`src/rtl/dmem_pkg.sv`:
```
// Shared types for the data-memory controller: FSM states and the power-on
// preset table that the INIT sequencer replays after reset or soft clear.
package dmem_pkg;

  typedef enum logic [1:0] {
    INIT = 2'd0,
    IDLE = 2'd1,
    BUSY = 2'd2,
    RESP = 2'd3
  } dmem_state_t;

  typedef struct packed {
    logic [31:0] addr;
    logic [31:0] value;
  } preset_entry_t;

  localparam int PRESET_N = 3;

  localparam preset_entry_t DMEM_PRESET [PRESET_N] = '{
    '{addr: 32'd0, value: 32'd5},
    '{addr: 32'd1, value: 32'd7},
    '{addr: 32'd4, value: 32'd3}
  };

  // Words not listed in the table initialise to zero.
  function automatic logic [31:0] preset_value(input logic [31:0] addr);
    logic [31:0] v;
    v = '0;
    for (int k = 0; k < PRESET_N; k++) begin
      if (DMEM_PRESET[k].addr == addr) v = DMEM_PRESET[k].value;
    end
    return v;
  endfunction

endpackage

```
`src/rtl/dmem_array.sv`:
```
// Single-port storage: synchronous write, asynchronous read, no reset so the
// array stays inferable as RAM.
module dmem_array #(
  parameter int DATA_W = 19,
  parameter int DEPTH  = 16,
  parameter int ADDR_W = $clog2(DEPTH)
) (
  input  logic              clk,
  input  logic              we,
  input  logic [ADDR_W-1:0] addr,
  input  logic [DATA_W-1:0] wdata,
  output logic [DATA_W-1:0] rdata
);

  logic [DATA_W-1:0] mem [DEPTH];

  always_ff @(posedge clk) begin
    if (we) mem[addr] <= wdata;
  end

  assign rdata = mem[addr];

endmodule

```
`src/rtl/dmem_ctrl.sv`:
```
// Load/store controller for the CPU data memory: valid/ready request and
// response channels, configurable read latency, range check, preset sequencer.
module dmem_ctrl
  import dmem_pkg::*;
#(
  parameter int DATA_W   = 19,
  parameter int DEPTH    = 16,
  parameter int ADDR_W   = $clog2(DEPTH),
  parameter int READ_LAT = 1
) (
  input  logic              clk,
  input  logic              reset,
  input  logic              soft_clear,
  input  logic              req_valid,
  output logic              req_ready,
  input  logic              req_we,
  input  logic [ADDR_W-1:0] req_addr,
  input  logic [DATA_W-1:0] req_wdata,
  output logic              rsp_valid,
  input  logic              rsp_ready,
  output logic [DATA_W-1:0] rsp_rdata,
  output logic              rsp_err,
  output logic              init_done
);

  // Handshake: a request transfers on a rising edge where req_valid and
  // req_ready are both 1; a response transfers where rsp_valid and rsp_ready
  // are both 1. Only one request is ever outstanding.

  localparam int CNT_W = 2;
  // BUSY lasts READ_LAT-1 cycles; the counter runs down to zero.
  localparam logic [CNT_W-1:0] BUSY_LOAD = (READ_LAT >= 2) ? CNT_W'(READ_LAT - 2) : '0;

  dmem_state_t       state, state_next;
  logic [ADDR_W-1:0] init_cnt;
  logic [ADDR_W-1:0] cap_addr;
  logic              cap_err;
  logic [CNT_W-1:0]  lat_cnt;
  logic              req_oob;
  logic              init_last;

  logic              arr_we;
  logic [ADDR_W-1:0] arr_addr;
  logic [DATA_W-1:0] arr_wdata;
  logic [DATA_W-1:0] arr_rdata;

  assign req_ready = (state == IDLE);
  assign rsp_valid = (state == RESP);
  assign req_oob   = {1'b0, req_addr} >= (ADDR_W + 1)'(DEPTH);
  assign init_last = (init_cnt == ADDR_W'(DEPTH - 1));

  always_comb begin
    state_next = state;
    arr_we     = 1'b0;
    arr_addr   = cap_addr;
    arr_wdata  = req_wdata;
    case (state)
      INIT: begin
        arr_we    = 1'b1;
        arr_addr  = init_cnt;
        arr_wdata = DATA_W'(preset_value(32'(init_cnt)));
        if (init_last) state_next = IDLE;
      end
      IDLE: begin
        arr_addr = req_addr;
        if (soft_clear) begin
          state_next = INIT;
        end else if (req_valid) begin
          arr_we     = req_we && !req_oob;
          state_next = (req_we || READ_LAT == 1) ? RESP : BUSY;
        end
      end
      BUSY: begin
        if (lat_cnt == '0) state_next = RESP;
      end
      RESP: begin
        if (rsp_ready) state_next = IDLE;
      end
      default: state_next = INIT;
    endcase
  end

  always_ff @(posedge clk or posedge reset) begin
    if (reset) begin
      state     <= INIT;
      init_cnt  <= '0;
      cap_addr  <= '0;
      cap_err   <= 1'b0;
      lat_cnt   <= '0;
      rsp_rdata <= '0;
      rsp_err   <= 1'b0;
      init_done <= 1'b0;
    end else begin
      state <= state_next;
      case (state)
        INIT: begin
          if (init_last) begin
            init_cnt  <= '0;
            init_done <= 1'b1;
          end else begin
            init_cnt <= init_cnt + ADDR_W'(1);
          end
        end
        IDLE: begin
          if (soft_clear) begin
            init_cnt  <= '0;
            init_done <= 1'b0;
          end else if (req_valid) begin
            cap_addr <= req_addr;
            cap_err  <= req_oob;
            lat_cnt  <= BUSY_LOAD;
            if (req_we) begin
              rsp_rdata <= '0;
              rsp_err   <= req_oob;
            end else if (READ_LAT == 1) begin
              rsp_rdata <= req_oob ? '0 : arr_rdata;
              rsp_err   <= req_oob;
            end
          end
        end
        BUSY: begin
          // Array address is the captured one here, so arr_rdata is the load data.
          if (lat_cnt == '0) begin
            rsp_rdata <= cap_err ? '0 : arr_rdata;
            rsp_err   <= cap_err;
          end else begin
            lat_cnt <= lat_cnt - CNT_W'(1);
          end
        end
        RESP: begin
          if (rsp_ready) begin
            rsp_rdata <= '0;
            rsp_err   <= 1'b0;
          end
        end
        default: ;
      endcase
    end
  end

  dmem_array #(
    .DATA_W(DATA_W),
    .DEPTH (DEPTH),
    .ADDR_W(ADDR_W)
  ) u_array (
    .clk  (clk),
    .we   (arr_we),
    .addr (arr_addr),
    .wdata(arr_wdata),
    .rdata(arr_rdata)
  );

endmodule

```
`config.mk`:
```
export PLATFORM = ihp-sg13g2
export DESIGN_NAME = dmem_ctrl
export DESIGN_NICKNAME = d
export VERILOG_FILES = /design/src/rtl/dmem_pkg.sv /design/src/rtl/dmem_array.sv /design/src/rtl/dmem_ctrl.sv
export SDC_FILE = /design/constraint.sdc
export NUM_CORES = 1
export LEC_CHECK = 0
export ABC_CLOCK_PERIOD_IN_PS = 2800
export BUFFER_PORTS_ARGS = -buffer_cell sg13g2_buf_2
export CORE_MARGIN = 22
export CORE_UTILIZATION = 65
export DETAILED_ROUTE_END_ITERATION = 16
export GPL_ROUTABILITY_DRIVEN = 1
export HOLD_SLACK_MARGIN = 0.02
export PLACE_DENSITY = 0.86
export RECOVER_POWER = 100
export SLEW_MARGIN = 25
export SYNTH_ARGS = -nofsm -noshare
export SYNTH_HDL_FRONTEND = slang
export SYNTH_SLANG_ARGS = --single-unit
```
`constraint.sdc`:
```
create_clock -name clk -period 2.8 [get_ports clk]
set_input_delay 0.42 -clock clk [delete_from_list [all_inputs] [get_ports clk]]
set_output_delay 0.42 -clock clk [all_outputs]
set_load 0.01 [all_outputs]
```
==> results by group, run 1 <==
Die
  – Die area: between 60000 and 70000 um2
  – Core area: around 47000 um2
  – Initial core utilization: 0.655
  – Die height: roughly 260 um
  – # IOs: 52
  – TAP cells: 0
  – Site Rows: 57
  – Die extent in x: 261 um

Power and ir drop
  – Pwr Density: around 580 nW/um2
  – Leak pwr: about 950 nW
  – Worst VDD drop: around 12 mV

Drt
  – Vias post-DR: 13400
  – Via/cell ratio: approximately 6.6
  – Drt pass-1 iters: 7
  – Final WL: 65600 um
  – Antenna viol nets, final: 0
  – DRT iter0 DRCs: between 900 and 1000
  – DR WL/cell: about 32 um
  – # DRC: 0

Synth
  – Main flop type after synthesis: dfrbpq_1
  – Avg Inst Size Synth: 19.7 um2
  – Synth top area cells: dfrbpq_1 54%, mux2_1 19%, nand2_1 3.5%
  – Cell area after synthesis: 30600 um2
  – Most common cell in the netlist: dfrbpq_1
  – Post-Syn Instances: 1557
  – Synth top cells by count: 336 x dfrbpq_1, 313 x mux2_1, 148 x nand2_1
  – Post-synth cell types: 33
  – Synth top area share: 0.537
  – Seq/Total Area, Yosys: 0.537
  – Area leader, netlist: dfrbpq_1
  – Ys Warns: 1
  – Flops & latches, synth: 336

Clock tree
  – Maximum clock insertion buffer count: 3
  – CTS buffer count: between 50 and 60
  – Clock Latency Late Sink: around 0.33 ns
  – Worst-path clk slew: roughly 0.030 ns
  – Clk sink count: roughly 340
  – H-Tree Depth: 3
  – # Post-CTS Setup Buffers: 0
  – Post-CTS resize count: 0
  – Hold_buf cts: 0
  – Root buffer cell: buf_8
  – TritonCTS clock tree: built

Setup path
  – Worst EP arrival: 2.72 ns
  – Endpoint class of the critical path: flop
  – CP required: 2.99 ns
  – Largest delay share family, worst path: simple AND/OR/NAND/NOR gates
  – WP buf/inv: 4
  – Startpoint Class: flop
  – CP max stage cell: nor3_1
  – Most frequent cell on the critical path: buf_1
  – Crit Path Max Fanout: 8
  – Crit path largest cell delay: about 0.51 ns
  – Kind of critical path: flop to flop
  – Cell chain of the critical path: buf_1 > buf_1 > and2_1 > a21o_1 > nand2_1 > nor3_1 > buf_1 > buf_1 > nand2_1 > o21ai_1

Global routing
  – Vias in the first global route: 13100
  – Initial antenna violation count: 0
  – Tot GR Track Use: 0.125
  – First-pass GRT wire length: around 100000 um
  – Largest net degree at the start of global routing: 9
  – Grt total ovfl: 0

Timing
  – RSZ-0062 raised after global routing: no
  – Smallest hold slack: around 0.28 ns
  – Period utilization: 0.906
  – Slew headroom: 0.768
  – Minimum clock period: 2.54 ns
  – Worst-Margin Slew: 0.582 ns
  – Max-fanout violation count: 0
  – Highest Clock Rate: between 300 and 400 MHz
  – Clk_skew: between 0.01 and 0.015 ns
  – Final setup viols: 0
  – Final TNS setup: 0 ns
  – Final hold vios: 0
  – Slew Viols, Final: 0

Final layout
  – Final #Nets: between 2000 and 2500
  – Share of cells above drive strength 1: 0.0470
  – Fillcell total: about 1800
  – Area added between synthesis and finish: 16.2%
  – N_diodes: 0

Worst hold path
  – Hold WC Path Type: flop to flop

Run
  – Max cap viols: 0

Place
  – Post-DP HPWL: 48100 um
  – GP Congestion: a little over 0.5
  – Port-buffer cells: 50

Run status
  – Outcome: completed
-- final cells by class --
type / instances / area, um2 / share of cell area
flip-flops and latches: 336 / 16500 / 0.463
multi-input cells: 934 / 11800 / 0.333
clock buffers: 57 / 2390 / 0.0672
tie cells: 305 / 2210 / 0.0622
repair buffers: 273 / 2040 / 0.0574
inverters: 118 / 642 / 0.0181
-- final timing paths --
path | from | slack (ns) | end | cells after the start
setup / recovery | state[1] | 0.26 | u_array.mem[12][8] | 10
hold / removal | init_done | 0.28 | init_done | 2
setup reg to reg | state[1] | 0.26 | u_array.mem[12][8] | 10
hold reg to reg | init_done | 0.28 | init_done | 2
max in group asynchronous | reset | 1.85 | rsp_rdata[18] | 4
min in group asynchronous | reset | 0.37 | init_done | 2
-- registers in the layout, summed over array words and instances (netlist names) --
name         flops
cap_addr         4
lat_cnt          2
rsp_rdata       19
state            2
init_done        1
init_cnt         4
u_array.mem    304
-- report_power, final --
part           switching, mW  internal, mW  total (mW)
clock network           1.42          2.71        4.13
registers              0.679          9.09        9.77
logic                   3.88          2.75        6.63
total                   5.97          14.6        20.5
-- worst register-to-register path, stage by stage (launching register included) --
cell and delay [ns]:
dfrbpq_1 0.18, buf_1 0.14, buf_1 0.17, and2_1 0.13
a21o_1 0.29, nand2_1 0.31, nor3_1 0.51, buf_1 0.32
buf_1 0.22, nand2_1 0.09, o21ai_1 0.05
-- layer usage --
| metal | GRT usage | vias to the layer above | wire length, um |
|---|---|---|---|
| Metal1 | - | 6372 | - |
| Metal2 | 0.315 | 6286 | 32600 |
| Metal3 | 0.187 | 683 | 28100 |
| Metal4 | 0.0122 | 14 | 4760 |
| Metal5 | 0 | - | 89 |
-- placed cells by master (no fill, tap or decap) --
master | Yosys | layout
nand2_1 | 148 | 148
and2_1 | 22 | 22
nand4_1 | 39 | 39
or2_1 | 1 | 1
a21o_1 | 5 | 5
buf_8 | 7 | 9
buf_1 | 65 | 243
nand3_1 | 39 | 39
and3_1 | 1 | 1
dfrbpq_1 | 336 | 336
nor2b_1 | 3 | 3
nand3b_1 | 40 | 40
buf_16 | 0 | 48
xnor2_1 | 1 | 1
buf_4 | 31 | 1
nand2b_1 | 12 | 12
a221oi_1 | 57 | 57
nand2_2 | 3 | 3
inv_1 | 118 | 118
a21oi_1 | 62 | 62
nor4_1 | 20 | 20
o21ai_1 | 87 | 87
buf_2 | 64 | 29
or3_1 | 2 | 2
nor3_2 | 3 | 2
a21oi_2 | 3 | 3
a22oi_1 | 38 | 38
nor2_1 | 6 | 8
nor3_1 | 8 | 9
tielo | 1 | 1
tiehi | 1 | 304
and4_1 | 19 | 19
mux2_1 | 313 | 313
-- metrics by stage --
stage | power, mW | utilization | setup WS [ns] | std cells | instance area, um2
after floorplan | 14.3 | - | 1.26 | 1860 | 32800
after global placement | 15.9 | 0.712 | 0.471 | 1966 | 33300
after detailed placement | 16.2 | 0.712 | 0.403 | 1966 | 33300
after CTS | 20.4 | 0.763 | 0.366 | 2023 | 35700
after global routing | 21.3 | 0.761 | 0.120 | 2023 | 35600
final | 20.5 | 0.761 | 0.264 | 2023 | 35600
-- kinds of logic after synthesis --
family / share of synthesized area
XOR/XNOR: 0.000474
buffers and inverters: 0.0754
multiplexers: 0.185
AND/OR/NAND/NOR: 0.113
flip-flops: 0.537
AO/OA/AOI/OAI: 0.0881
other: 0.000474
(Power assumes the default switching activity.)
==> run 2: changes to the inputs <==
- CORE_ASPECT_RATIO: not set -> 1.25
- RECOVER_POWER: 100 -> not set
==> run 2 against run 1 <==
  * Die area grew 0.17%
  * Global-route usage shrank 0.37 points
  * Setup slack gained 0.13 ns
  * Count of clock-buffer cells in the layout is the same
  * Critical endpoint is now u_array.mem[4][15]
  * Largest cell class unchanged
  * Highest routed layer unchanged
==> results by group, run 2 (synthesis gave the netlist of run 1 again) <==
Run status
  – Outcome: completed

Power and ir drop
  – Clock Power Share: 0.202 (about the same)
  – Logic gate share of total power: 0.320 (-0.003)
  – Worst VDD drop: 13.3 mV (+11%)
  – Sw power: 5.84 mW (-2.2%)
  – Leak pwr: 973 nW (+2.3%)
  – Pwr Density: 573 nW/um2 (-0.63%)
  – Switching share of power: 0.286 (-0.00528)
  – Reg power frac: 0.479 (+0.003)
  – Power Internal: 14.6 mW (+0.31%)

Timing
  – Slew headroom: 0.737 (-0.0307)
  – Period utilization: 0.860 (-0.0453)
  – Minimum clock period: 2.41 ns (-0.127 ns)
  – Final setup viols: 0 (unchanged)
  – Clk_skew: 0.00987 ns (-0.000683 ns)
  – RSZ-0062 raised after global routing: no
  – Highest Clock Rate: 415 MHz (+5.3%)
  – Max-fanout violation count: 0 (unchanged)
  – Worst-Margin Slew: 0.659 ns (+0.0769 ns)
  – Slew Viols, Final: 0 (unchanged)
  – Final TNS setup: 0 ns (unchanged)
  – Final hold vios: 0 (unchanged)

Final layout
  – Multi-input logic area: 11800 um2 (+0.12%)
  – Non-filler cells, final: 2017 (-0.30%)
  – Final core utilization: 0.760 (-0.00120)
  – Fillcell total: 1754 (-3.0%)
  – Commonest non-fill, non-tap cell in the layout: dfrbpq_1
  – Biggest regs: u_array.mem x304, rsp_rdata x19
  – Share of cells above drive strength 1: 0.0674 (+0.0205)
  – Area added between synthesis and finish: 16.4%
  – Final #Nets: 2042 (-0.29%)
  – N_diodes: 0 (unchanged)
  – Biggest register: u_array.mem
  – FF+latch area: 16500 um2 (unchanged)
  – Commonest non-fill, non-tap cells in the layout: 336 x dfrbpq_1, 313 x mux2_1, 304 x tiehi
  – Max reg flops: 304 (unchanged)

Drt
  – Final WL: 63700 um (-2.9%)
  – Metal4 wire length: 4720 um (-0.84%)
  – Via/cell ratio: 6.53 (-1.1%)
  – Metal3 WL: 24900 um (-11%)
  – Vias post-DR: 13200 (-1.4%)
  – # DRC: 0 (unchanged)
  – Metal2 WL: 33900 um (+4.0%)
  – Antenna viol nets, final: 0 (unchanged)
  – DRT iter0 DRCs: 1239 (+33%)
  – Drt pass-1 iters: 5 (-2)
  – DR WL/cell: 31.6 um (-2.7%)

Global routing
  – Tot GR Track Use: 0.121 (-0.00368)
  – First-pass GRT wire length: 95700 um (-3.1%)
  – Initial antenna violation count: 0 (unchanged)
  – Largest net degree at the start of global routing: 9 (unchanged)
  – Grt total ovfl: 0 (unchanged)
  – Vias in the first global route: 12700 (-2.5%)

Setup path
  – RR Endpoint: u_array.mem[4][15]
  – CP required: 2.98 ns (about the same)
  – Cells on worst reg2reg path: 9 (-1)
  – Endpoint class of the critical path: flop
  – Crit path largest cell delay: 0.57 ns (+0.06 ns)
  – Crit Path Max Fanout: 8 (unchanged)
  – Startpoint Class: flop
  – Cell chain of the critical path: buf_1 > mux2_1 > a21oi_2 > nand2_1 > nor3_1 > buf_2 > buf_1 > nand2_1 > o21ai_1
  – Reg-to-reg critical path startpoint: state[0]
  – R2R setup slack: 0.39 ns (+0.13 ns)
  – Kind of critical path: flop to flop
  – CP max stage cell: nor3_1
  – Worst EP arrival: 2.59 ns (-0.13 ns)

Clock tree
  – Hold_buf cts: 0 (unchanged)
  – Worst-path clk slew: 0.03 ns (about the same)
  – # Post-CTS Setup Buffers: 0 (unchanged)
  – Clock Latency Late Sink: 0.32 ns (about the same)
  – TritonCTS clock tree: built
  – Maximum clock insertion buffer count: 3 (unchanged)
  – Root buffer cell: buf_8
  – Clk sink count: 336 (unchanged)
  – H-Tree Depth: 3 (unchanged)
  – Post-CTS resize count: 0 (unchanged)
  – CTS buffer count: 51 (unchanged)

Die
  – TAP cells: 0 (unchanged)
  – Die area: 68300 um2 (+0.17%)
  – Core area: 46900 um2 (+0.36%)
  – Initial core utilization: 0.653 (-0.00233)
  – Die height: 287 um (+9.8%)
  – # IOs: 52 (unchanged)
  – Die extent in x: 238 um (-8.8%)
  – Site Rows: 64 (+12%)

Worst hold path
  – Hold wc startpoint: rsp_rdata[1]
  – Hold depth: 2 (unchanged)
  – Hold WC Path Type: flop to flop
  – Hold EP: rsp_rdata[1]

Place
  – Port-buffer cells: 50 (unchanged)
  – GP Congestion: 0.502 (-3.0%)
  – Post-DP HPWL: 46800 um (-2.7%)
  – Post-Place Cells: 1960 (-0.31%)

Run
  – Max cap viols: 0 (unchanged)
==> run 2: changes by cell type in the layout (fill, tap and decap cells not counted), sizes merged <==
| cell | change |
|---|---|
| buf | -6 |
==> run 2: layout make-up <==
type	count	area share
Timing Repair Buffer	267	0.0588
Sequential cell	336	0.462
Inverter	118	0.0180
Tie cell	305	0.0621
Clock buffer	57	0.0670
Multi-Input combinational cell	934	0.332
==> run 2: worst max-delay path, delay by kind of cell (launching register included) <==
| kind | cells | cell delay [ns] |
|---|---|---|
| and+or+nand+nor | 3 | 0.86 |
| buffers and inverters | 3 | 0.71 |
| AOI/OAI and AO/OA | 2 | 0.27 |
| muxes | 1 | 0.23 |
| DFF | 1 | 0.20 |
==> run 2: power by group through the flow <==
stage               Clock [mW]  Combinational (mW)  Sequential (mW)
detailed placement           0                6.33             9.81
finish                    4.12                6.54             9.78
CTS                       4.11                6.43             9.78
floorplan                    0                4.78             9.55
global placement             0                6.09             9.74
global route              4.27                7.08             9.89
==> run 2: worst max path at each step <==
stage | start | endpoint | depth (start not counted)
after floorplan | req_addr[1] | rsp_rdata[15] | 10
after global placement | req_addr[3] | u_array.mem[4][8] | 9
after detailed placement | req_addr[3] | u_array.mem[4][15] | 9
after CTS | state[0] | u_array.mem[4][15] | 9
after global routing | state[0] | u_array.mem[4][8] | 9
final | state[0] | u_array.mem[4][15] | 9
==> run 2: through the flow <==
step	worst slack [ns]	power, mW	area (um2)	hold WS [ns]
after floorplan	1.26	14.3	32800	0.267
after global placement	0.518	15.8	33300	0.274
after detailed placement	0.462	16.1	33300	0.277
after CTS	0.446	20.3	35700	0.284
after global routing	0.261	21.2	35700	0.272
final	0.391	20.4	35700	0.284
==> run 2: layer usage <==
metal,track usage,up-vias,part of all wire
Metal1,-,6356,-
Metal2,0.329,6122,0.53
Metal3,0.166,674,0.39
Metal4,0.0108,15,0.074
Metal5,0,-,0.0013
